--- src/rtl/dds_key_ctrl.sv ---
// dds_key_ctrl: four independent key controllers (wave, freq, phase, amp)
// that step the DDS control registers once per press.
// Optional build macro: KEY_AUTOREPEAT_EN enables auto-repeat on long holds
// (LONG_CNT hold cycles before the first repeat, then one step every REP_CNT).
module dds_key_ctrl #(
    parameter logic [31:0] FW_STEP  = 32'd85899,
    parameter logic [31:0] FW_MAX   = 32'd858993459,
    parameter logic [11:0] PH_STEP  = 12'd256,
    parameter int unsigned LONG_CNT = 25_000_000,
    parameter int unsigned REP_CNT  = 5_000_000
) (
    input  logic        clk,
    input  logic        rst_n,
    input  logic        key_wave,
    input  logic        key_freq,
    input  logic        key_phase,
    input  logic        key_amp,
    output logic [1:0]  wave_sel,
    output logic [31:0] freq_word,
    output logic [11:0] phase_word,
    output logic [2:0]  amp_sel,
    output logic [3:0]  key_evt
);

    typedef enum logic [1:0] {
        IDLE,
        ARMED,
`ifdef KEY_AUTOREPEAT_EN
        HELD,
        REPEAT
`else
        HELD
`endif
    } key_state_t;

    // Bit order matches key_evt: {amp, phase, freq, wave}; keys are active-low.
    logic [3:0] key_lvl;
    assign key_lvl = {key_amp, key_phase, key_freq, key_wave};

    key_state_t state     [4];
    key_state_t state_nxt [4];
    logic [3:0] step;

`ifdef KEY_AUTOREPEAT_EN
    // Counts consecutive low samples in HELD, and cycles since the last step in REPEAT.
    logic [31:0] hold_cnt     [4];
    logic [31:0] hold_cnt_nxt [4];
`endif

    // A zero count would make the repeat comparisons unreachable; reject at elaboration.
    if (LONG_CNT == 0 || REP_CNT == 0) begin : g_bad_repeat_cnt
        $error("dds_key_ctrl: LONG_CNT and REP_CNT must be non-zero");
    end

    // Controller state registers (and hold counters when auto-repeat is built in).
    always_ff @(posedge clk or negedge rst_n) begin
        if (!rst_n) begin
            for (int unsigned i = 0; i < 4; i++) begin
                state[i] <= IDLE;
`ifdef KEY_AUTOREPEAT_EN
                hold_cnt[i] <= '0;
`endif
            end
        end else begin
            for (int unsigned i = 0; i < 4; i++) begin
                state[i] <= state_nxt[i];
`ifdef KEY_AUTOREPEAT_EN
                hold_cnt[i] <= hold_cnt_nxt[i];
`endif
            end
        end
    end

    // Next-state and step decode per key; a step fires on the edge that changes state.
    always_comb begin
        for (int unsigned i = 0; i < 4; i++) begin
            state_nxt[i] = state[i];
            step[i]      = 1'b0;
`ifdef KEY_AUTOREPEAT_EN
            hold_cnt_nxt[i] = hold_cnt[i];
`endif
            case (state[i])
                IDLE: begin
                    if (key_lvl[i]) state_nxt[i] = ARMED;
                end
                ARMED: begin
                    if (!key_lvl[i]) begin
                        state_nxt[i] = HELD;
                        step[i]      = 1'b1;
`ifdef KEY_AUTOREPEAT_EN
                        hold_cnt_nxt[i] = 32'd1;
`endif
                    end
                end
                HELD: begin
                    if (key_lvl[i]) begin
                        state_nxt[i] = ARMED;
`ifdef KEY_AUTOREPEAT_EN
                        hold_cnt_nxt[i] = '0;
                    end else if (hold_cnt[i] == LONG_CNT) begin
                        state_nxt[i]    = REPEAT;
                        step[i]         = 1'b1;
                        hold_cnt_nxt[i] = 32'd1;
                    end else begin
                        hold_cnt_nxt[i] = hold_cnt[i] + 32'd1;
`endif
                    end
                end
`ifdef KEY_AUTOREPEAT_EN
                REPEAT: begin
                    if (key_lvl[i]) begin
                        state_nxt[i]    = ARMED;
                        hold_cnt_nxt[i] = '0;
                    end else if (hold_cnt[i] == REP_CNT) begin
                        step[i]         = 1'b1;
                        hold_cnt_nxt[i] = 32'd1;
                    end else begin
                        hold_cnt_nxt[i] = hold_cnt[i] + 32'd1;
                    end
                end
`endif
                default: state_nxt[i] = IDLE;
            endcase
        end
    end

    // Frequency wrap decision uses a 33-bit sum so overflow cannot mask the limit.
    logic [32:0] freq_sum;
    logic        freq_wrap;
    assign freq_sum  = {1'b0, freq_word} + {1'b0, FW_STEP};
    assign freq_wrap = freq_sum > {1'b0, FW_MAX};

    // Control registers and event pulses, updated on the step edge.
    always_ff @(posedge clk or negedge rst_n) begin
        if (!rst_n) begin
            wave_sel   <= '0;
            freq_word  <= FW_STEP;
            phase_word <= '0;
            amp_sel    <= '0;
            key_evt    <= '0;
        end else begin
            key_evt <= step;
            if (step[0]) wave_sel   <= wave_sel + 2'd1;
            if (step[1]) freq_word  <= freq_wrap ? FW_STEP : freq_sum[31:0];
            if (step[2]) phase_word <= phase_word + PH_STEP;
            if (step[3]) amp_sel    <= amp_sel + 3'd1;
        end
    end

endmodule

--- config.mk ---
export PLATFORM = ihp-sg13g2
export DESIGN_NAME = dds_key_ctrl
export DESIGN_NICKNAME = d
export VERILOG_FILES = /design/src/rtl/dds_key_ctrl.sv
export SDC_FILE = /design/constraint.sdc
export NUM_CORES = 1
export LEC_CHECK = 0
export BUFFER_PORTS_ARGS = -buffer_cell sg13g2_buf_2
export CAP_MARGIN = 20
export CORE_MARGIN = 22
export CORE_UTILIZATION = 55
export DETAILED_ROUTE_END_ITERATION = 16
export PLACE_DENSITY = 0.87
export SETUP_SLACK_MARGIN = 0.05
export SYNTH_ARGS = -nofsm -noshare
export SYNTH_HDL_FRONTEND = slang
export SYNTH_SLANG_ARGS = --single-unit
--- constraint.sdc ---
create_clock -name clk -period 2.9 [get_ports clk]
set_input_delay 0.58 -clock clk [delete_from_list [all_inputs] [get_ports clk]]
set_output_delay 0.58 -clock clk [all_outputs]
set_load 0.02 [all_outputs]
==> run metrics, run 1 <==
Final Power between 2 and 2.5 mW; TritonCTS buffer count 9; Psw 635 uW; clock skew approximately 6 ps; cell count after synthesis 303; clock-pin slew on the worst setup and hold paths 50 ps; nets about 380; worst hold path class flop to flop; Distinct cells, synth 31; max-fanout violation count 0; unrepaired setup endpoints after global routing false; static leakage between 200 and 250 nW; Avg Cell Area, Syn 16.1 um^2; minimum clock period 1990 ps; die height roughly 140 um; largest net degree at the start of global routing 9; Worst Setup End Kind flop; sequential share of power between 60% and 70%; Hold Vio Cnt, Final 0; crit-path max FO 8; Vias/cell 6.01; Crit Path Class flop to flop; PwrDens between 400 and 500 nW/um^2; Internal between 1.5 and 2 mW; post-CTS resize count 0; Boundary Pins 59; global-route wire length before repair 14400 um; H-tree depth 3; Max Slew Vio Count 0; CTS Hold Buffers Added 0; Total Wirelength approximately 9000 um; Arr. time, crit path 2120 ps; most frequent cells in the layout dfrbpq_1 (51), buf_2 (48), inv_1 (34); Synth top area share between 50% and 60%; Ys Warns 1; root buf cell buf_4; critical-path cell list and2_2 > o21ai_1 > a21oi_2 > nor3_1 > o21ai_1 > a21oi_2 > buf_1 > buf_1 > buf_1 > o21ai_1 > a21o_1; CTS tree built; Post-synth top flop dfrbpq_1; Clock Path Buffers 2; Worst-Skew Late Latency approximately 240 ps; synth top area cells dfrbpq_1 (51%), o21ai_1 (5.7%), a21o_1 (5.2%), nand2_1 (4.7%), xnor2_1 (3.6%); gpl congestion 0.501; share of cells above drive strength 1 16.4%; post-synthesis sequential area ratio between 50% and 60%; die footprint ~19000 um^2; most common cell after layout, fill and taps aside dfrbpq_1; fin crit share 68.6%; critical path launch point type flop; Worst R2R Setup Slack approximately 900 ps; total track usage approximately 6.6%; max_slew headroom between 80 and 90%; Worst path slowest cell o21ai_1; FF+latch count, synth 51; sw frac 28.8%; # Post-CTS Setup Buffers 0; antenna-violating nets left 0; row count 24; total gr overflow 0; clk sinks 51; status finished, final reports clean; FMAX 503 MHz; Synth Cell Area ~5000 um^2; CP peak stage delay roughly 240 ps; max_cap viols 0; Synth area leader dfrbpq_1; DR DRC count 0; combinational share of power 26.2%; Vias approximately 2300; IR drop worst, VDD about 0.0031 V; clock share of power ~12%; fillers around 430; First-pass DRT Iterations 4; Worst EP required approximately 3000 ps; Core ar. approximately 8500 um^2; Tapcells 0; initial DRC count 148; Slew @ Worst Pin 303 ps; WL per Instance 23.7 um; initial antenna violation count 0; dpl hpwl 7130 um; # diodes 0; Buf+Inv Stages, Crit Path 3; PortBufs 48; critical path's top delay family compound AO/OA/AOI/OAI gates; # setup viols final 0; number of global-route vias before repair 2289; Initial Util a little under three fifths; Die X around 140 um; P&R area growth vs syn 12.6%; Setup TNS 0 ps
==> synthesized netlist by cell type, types with 2 or more instances <==
cell,n
dfrbpq_1,51
nand2_1,32
o21ai_1,31
inv_1,29
a21o_1,20
nor3_1,18
nor2_1,15
a21oi_1,14
buf_1,13
xnor2_1,12
nor4_1,11
and2_1,10
nand3_1,8
buf_2,4
buf_8,4
nand2b_1,4
nand4_1,4
xor2_1,4
a21oi_2,2
a221oi_1,2
and3_1,2
and4_1,2
or2_1,2
or4_1,2
==> cells by family (layout without fill, tap and decap cells) <==
group,after synthesis,after routing,synth area share (%)
other cells,1,10,0.148
simple gates,115,115,21.1
xor+xnor,16,16,4.75
buf+inv,50,116,7.83
flops,51,51,51.1
mux,1,1,0.371
compound gates,69,69,14.7
==> area by class of cell <==
| type | instances | area (um^2) | share of cell area (%) |
|---|---|---|---|
| clock buffers | 9 | 131 | 2.37 |
| clock inverters | 5 | 27.2 | 0.494 |
| inverters | 29 | 158 | 2.87 |
| multi-input cells | 201 | 2000 | 36.4 |
| flip-flops and latches | 51 | 2500 | 45.4 |
| tie cells | 10 | 72.6 | 1.32 |
| repair buffers | 73 | 617 | 11.2 |
==> path summary, 6_finish.rpt <==
check	startpoint	end	cells after the start
max	freq_word[0]$_DFFE_PN1P_	freq_word[8]$_DFFE_PN1P_	11
max in group asynchronous	rst_n	freq_word[29]$_DFFE_PN0P_	3
max reg2reg	freq_word[0]$_DFFE_PN1P_	freq_word[8]$_DFFE_PN1P_	11
min in group asynchronous	rst_n	freq_word[11]$_DFFE_PN1P_	1
min	phase_word[11]$_DFFE_PN0P_	phase_word[11]$_DFFE_PN0P_	1
min reg2reg	phase_word[11]$_DFFE_PN0P_	phase_word[11]$_DFFE_PN0P_	1
==> registers in the layout, summed over array words and instances, names as in the netlist <==
register	flops
phase_word	4
wave_sel	2
freq_word	30
state	8
amp_sel	3
key_evt	4
==> per-layer routing <==
| layer | track usage [%] | share of wire, % | routed length [um] |
|---|---|---|---|
| Metal5 | 0 | 0 | 0 |
| Metal4 | 0.170 | 3.4 | 306 |
| Metal3 | 9.48 | 42 | 3730 |
| Metal2 | 17.9 | 55 | 4940 |
==> power by group through the flow <==
| stage | sequential [mW] | clock, mW | combinational (mW) |
|---|---|---|---|
| CTS | 1.35 | 0.282 | 0.591 |
| finish | 1.35 | 0.273 | 0.579 |
| detailed placement | 1.37 | 0 | 0.588 |
| floorplan | 1.40 | 0 | 0.306 |
| global placement | 1.36 | 0 | 0.578 |
| global route | 1.38 | 0.306 | 0.640 |
==> stage by stage <==
stage,cell area (um^2),utilization [%],hold slack [ps],setup slack [ps],instances
after floorplan,4960,-,270,1330,312
after global placement,5350,62.7,268,1070,364
after detailed placement,5350,62.7,273,951,364
after CTS,5510,64.5,286,935,378
after global routing,5510,64.5,295,778,378
final,5510,64.5,283,910,378
Power figures use the tool's default switching activity.
==> inputs of run 2 (changes only) <==
--- a/config.mk
+++ b/config.mk
@@ -8,9 +8,9 @@
 export BUFFER_PORTS_ARGS = -buffer_cell sg13g2_buf_2
 export CAP_MARGIN = 20
 export CORE_MARGIN = 22
-export CORE_UTILIZATION = 55
+export CORE_UTILIZATION = 50
 export DETAILED_ROUTE_END_ITERATION = 16
-export PLACE_DENSITY = 0.87
+export PLACE_DENSITY = 0.84
 export SETUP_SLACK_MARGIN = 0.05
 export SYNTH_ARGS = -nofsm -noshare
 export SYNTH_HDL_FRONTEND = slang
==> constraint.sdc (replaced) <==
create_clock -name clk -period 1.7 [get_ports clk]
set_input_delay 0.34 -clock clk [delete_from_list [all_inputs] [get_ports clk]]
set_output_delay 0.34 -clock clk [all_outputs]
set_load 0.02 [all_outputs]
==> run metrics, run 2 (synthesis results as in run 1) <==
flip-flop count of the largest register after layout 30; root buf cell buf_4; sequential share of power roughly 60%; fin crit share 93.0%; Worst R2R Setup Slack 120 ps; Crit Path Class flop to flop; status finished, final reports clean; Vias/cell slightly below 6; global-route wire length before repair between 10000 and 15000 um; Reg2Reg Launch Point freq_word[1]$_DFFE_PN1P_; total gr overflow 0; Worst Setup End Kind flop; Core ar. 9300 um^2; Max Slew Vio Count 0; CTS tree built; Worst EP required 1820 ps; nets ~400; PortBufs 48; Total Wirelength 9250 um; share of cells above drive strength 1 20.1%; # diodes 0; die footprint 20400 um^2; Slew @ Worst Pin between 200 and 300 ps; Vias between 2000 and 2500; Internal about 2.7 mW; PwrDens 664 nW/um^2; critical path launch point type flop; First-pass DRT Iterations 4; cell count of the worst reg-to-reg path 10; static leakage roughly 250 nW; gpl congestion around 0.5; total track usage 6.18%; antenna-violating nets left 0; clock skew between 6 and 7 ps; TritonCTS buffer count 9; Setup TNS 0 ps; WL per Instance 23.5 um; number of global-route vias before repair ~2300; most common cell after layout, fill and taps aside buf_2; H-tree depth 3; Hold Vio Cnt, Final 0; die height approximately 140 um; CTS Hold Buffers Added 0; clock-pin slew on the worst setup and hold paths 50 ps; minimum clock period between 1500 and 2000 ps; Worst path slowest cell dfrbpq_1; Crit path top cell by count o21ai_1; unrepaired setup endpoints after global routing false; Worst-Skew Late Latency 230 ps; Biggest register freq_word; crit-path max FO 8; Psw roughly 1.1 mW; P&R area growth vs syn 17.5%; Boundary Pins around 60; worst hold path class primary input to flop; max_slew headroom between 80% and 90%; initial antenna violation count 0; DR DRC count 0; FMAX around 630 MHz; dpl hpwl 7130 um; CP peak stage delay approximately 210 ps; max_cap viols 0; Reg2Reg Capture Point freq_word[1]$_DFFE_PN1P_; # setup viols final 0; Final Power 3.82 mW; initial DRC count around 110; max-fanout violation count 0; row count 25; Die X ~140 um; largest registers freq_word: 30 flops, state: 8 flops; IR drop worst, VDD between 0.006 and 0.007 V; Clock Path Buffers 2; clock share of power roughly an eighth; most frequent cells in the layout buf_2 (51), dfrbpq_1 (48), inv_1 (34), buf_1 (34), nand2_1 (32); Worst Hold Path EP state[5]$_DFFE_PN0P_; Tapcells 0; sw frac approximately 29%; Initial Util around 53%; largest net degree at the start of global routing 9; combinational share of power 28.3%; Arr. time, crit path about 1700 ps; Hold Startpoint key_freq; critical-path cell list and2_2 > o21ai_1 > a21oi_2 > nor3_2 > o21ai_1 > a21oi_2 > buf_8 > buf_4 > o21ai_1 > a21o_1; clk sinks 51; hold depth 2
==> run 2: cell count changes in the layout (fill, tap and decap cells not counted), sizes merged <==
| cell | delta |
|---|---|
| buf | +16 |
==> run 2: worst max-delay path: cells and delay by family, from the launching register on <==
family	cells	cell delay (ps)
DFF	1	210
AOI/OAI and AO/OA	6	750
and+or+nand+nor	2	280
buffers and inverters	2	230
==> run 2: how the worst max path moves through the flow <==
stage / start / end / slack [ps] / cells past startpoint
3_3_place_gp: freq_word[11]$_DFFE_PN1P_ / freq_word[25]$_DFFE_PN0P_ / 160 / 9
4_1_cts: freq_word[11]$_DFFE_PN1P_ / freq_word[5]$_DFFE_PN0P_ / 70 / 10
2_1_floorplan: freq_word[4]$_DFFE_PN0P_ / freq_word[5]$_DFFE_PN0P_ / 130 / 9
5_1_grt: freq_word[11]$_DFFE_PN1P_ / freq_word[6]$_DFFE_PN0P_ / 20 / 10
3_5_place_dp: freq_word[1]$_DFFE_PN1P_ / freq_word[25]$_DFFE_PN0P_ / 80 / 9
6_report: freq_word[1]$_DFFE_PN1P_ / freq_word[1]$_DFFE_PN1P_ / 120 / 10
==> run 2: area by class of cell <==
class                      instances  area [um^2]
inverter                          29          158
sequential                        51         2500
fill                             481         3550
clock inverter                     5         27.2
clock buffer                       9          131
timing repair buffer              89          795
multi-input combinational        201         2060
tie                               10         72.6
==> run 2: metrics by stage <==
| stage | instance area (um^2) | hold WS, ps | setup WS, ps | utilization [%] | std cells |
|---|---|---|---|---|---|
| detailed placement | 5470 | 271 | 80.5 | 58.8 | 373 |
| finish | 5750 | 235 | 118 | 61.8 | 394 |
| floorplan | 4960 | 270 | 126 | - | 312 |
| CTS | 5620 | 219 | 70.5 | 60.5 | 387 |
| global placement | 5470 | 268 | 157 | 58.8 | 373 |
| global route | 5750 | 209 | 18.8 | 61.8 | 394 |
==> run 2: power by group through the flow <==
stage	Sequential, mW	Combinational, mW	Clock (mW)
detailed placement	2.29	1.07	0
global placement	2.28	1.05	0
global route	2.31	1.19	0.503
floorplan	2.39	0.522	0
CTS	2.27	1.07	0.471
finish	2.28	1.08	0.456
==> run 2: repair_timing <==
item	4_1_cts	5_1_grt
setup buffers	0	7
setup endpoints to repair	0	27
endpoints found under the hold margin	0	0
resized for setup	0	13
==> run 2: routing by layer <==
layer	track usage, %	routed length, um
Metal2	16.7	5290
Metal3	9.03	3710
Metal4	0	230
Metal5	0	17
==> inputs of run 3 (changes only) <==
==> constraint.sdc (replaced) <==
create_clock -name clk -period 1.7 [get_ports clk]
set_input_delay 0.17 -clock clk [delete_from_list [all_inputs] [get_ports clk]]
set_output_delay 0.17 -clock clk [all_outputs]
set_load 0.02 [all_outputs]
==> run metrics, run 3 (synthesis results as in run 1) <==
status finished, final reports clean; Biggest register freq_word; flip-flop count of the largest register after layout 30; initial DRC count about 180; most frequent cells in the layout buf_2 (51), dfrbpq_1 (47), buf_1 (38); final worst slack between 100 and 150 ps; area of the multi-input gates ~2000 um^2; Worst Hold Path EP state[5]$_DFFE_PN0P_; Reg2Reg Launch Point freq_word[1]$_DFFE_PN1P_; max-fanout violation count 0; Worst EP required about 1800 ps; row count 25; fillers approximately 500; share of cells above drive strength 1 a little under a fifth; Vias around 2400; worst hold path class primary input to flop; Arr. time, crit path between 1500 and 2000 ps; # setup viols final 0; hold_ws about 67 ps; CP Launch Point freq_word[1]$_DFFE_PN1P_; Setup TNS 0 ps; die height between 100 and 150 um; Initial Util ~53%; CP peak stage delay 210 ps; Slew @ Worst Pin approximately 290 ps; WL per Instance 23.8 um; Hold Vio Cnt, Final 0; root buf cell buf_4; hold depth 2; TritonCTS buffer count 9; total track usage approximately 6.4%; Total Wirelength 9420 um; Final Power roughly 3.9 mW; Worst path slowest cell dfrbpq_1; static leakage 250 nW; minimum clock period 1560 ps; total gr overflow 0; Core ar. slightly above 9000 um^2; Worst Setup End Kind flop; fin crit share 91.6%; Crit path top cell by count o21ai_1; die footprint 20400 um^2; gpl congestion 0.502; unrepaired setup endpoints after global routing true; dpl hpwl approximately 7200 um; Worst R2R Setup Slack between 100 and 150 ps; Register Area 2510 um^2; clock skew 6.77 ps; Hold Startpoint key_freq; global-route wire length before repair between 10000 and 15000 um; Post-DP Area about 5400 um^2; CTS Hold Buffers Added 0; First-pass DRT Iterations 4; critical-path cell list and2_2 > o21ai_1 > a21oi_2 > nor3_2 > o21ai_1 > a21oi_2 > buf_8 > buf_4 > o21ai_1 > a21o_1; Reg2Reg Capture Point freq_word[10]$_DFFE_PN1P_; IR drop worst, VDD between 0.006 and 0.007 V; initial antenna violation count 0; DR DRC count 0; setup slack at placement roughly 43 ps; antenna-violating nets left 0; H-tree depth 3; Vias/cell between 5 and 6; largest registers freq_word: 30 flops, state: 8 flops; crit-path max FO 8; clock-pin slew on the worst setup and hold paths roughly 50 ps; dpl cells about 370; Worst-Skew Late Latency around 230 ps; PwrDens between 600 and 700 nW/um^2; design area 5700 um^2; # diodes 0; critical path launch point type flop; most common cell after layout, fill and taps aside buf_2; clk sinks 51; number of global-route vias before repair about 2300; Boundary Pins slightly below 60; Crit Path Class flop to flop; Finished Layout Cells about 400; FMAX ~640 MHz; cell count of the worst reg-to-reg path 10; Tapcells 0; P&R area growth vs syn 16.5%; max_slew headroom roughly 88%; Die X 143 um; nets roughly 400; Max Slew Vio Count 0; Core Util, Final around three fifths; PortBufs 48; largest net degree at the start of global routing 9; max_cap viols 0; Clock Path Buffers 2; CTS tree built
==> run 3: metal layers <==
layer	routed length, um	vias to the layer above	track usage, %
Metal2	5200	1037	17.7
Metal1	-	1235	-
Metal4	399	0	0
Metal3	3820	83	9.06
Metal5	0	-	0
==> run 3: final cells by class <==
class	instances	area share, %
repair buffers	91	13.6
multi-input cells	201	35.6
clock inverters	5	0.477
inverters	29	2.77
tie cells	10	1.27
flip-flops and latches	51	44.0
clock buffers	9	2.29
==> run 3: critical path, delay by kind of cell, from the launching register on <==
kind	cells	cell delay [ps]
and+or+nand+nor	2	270
DFF	1	210
buffers and inverters	2	230
AOI/OAI and AO/OA	6	740
==> run 3: how the worst max path moves through the flow <==
stage                                            to  slack (ps)  depth (start not counted)
after floorplan            freq_word[5]$_DFFE_PN0P_         130                          9
after global placement    freq_word[19]$_DFFE_PN0P_         120                          9
after detailed placement  freq_word[20]$_DFFE_PN0P_          40                          9
after CTS                  freq_word[9]$_DFFE_PN1P_          50                         10
after global routing       freq_word[9]$_DFFE_PN1P_          20                         10
final                     freq_word[10]$_DFFE_PN1P_         140                         10
==> run 3: report_power, final <==
part | switching, mW | internal (mW)
logic | 0.658 | 0.456
registers | 0.211 | 2.07
clock network | 0.258 | 0.204
==> run 3: repair_timing <==
action,4_1_cts,5_1_grt
resized for setup,2,10
pin swaps,1,11
setup endpoints to repair,8,27
setup buffers,1,12
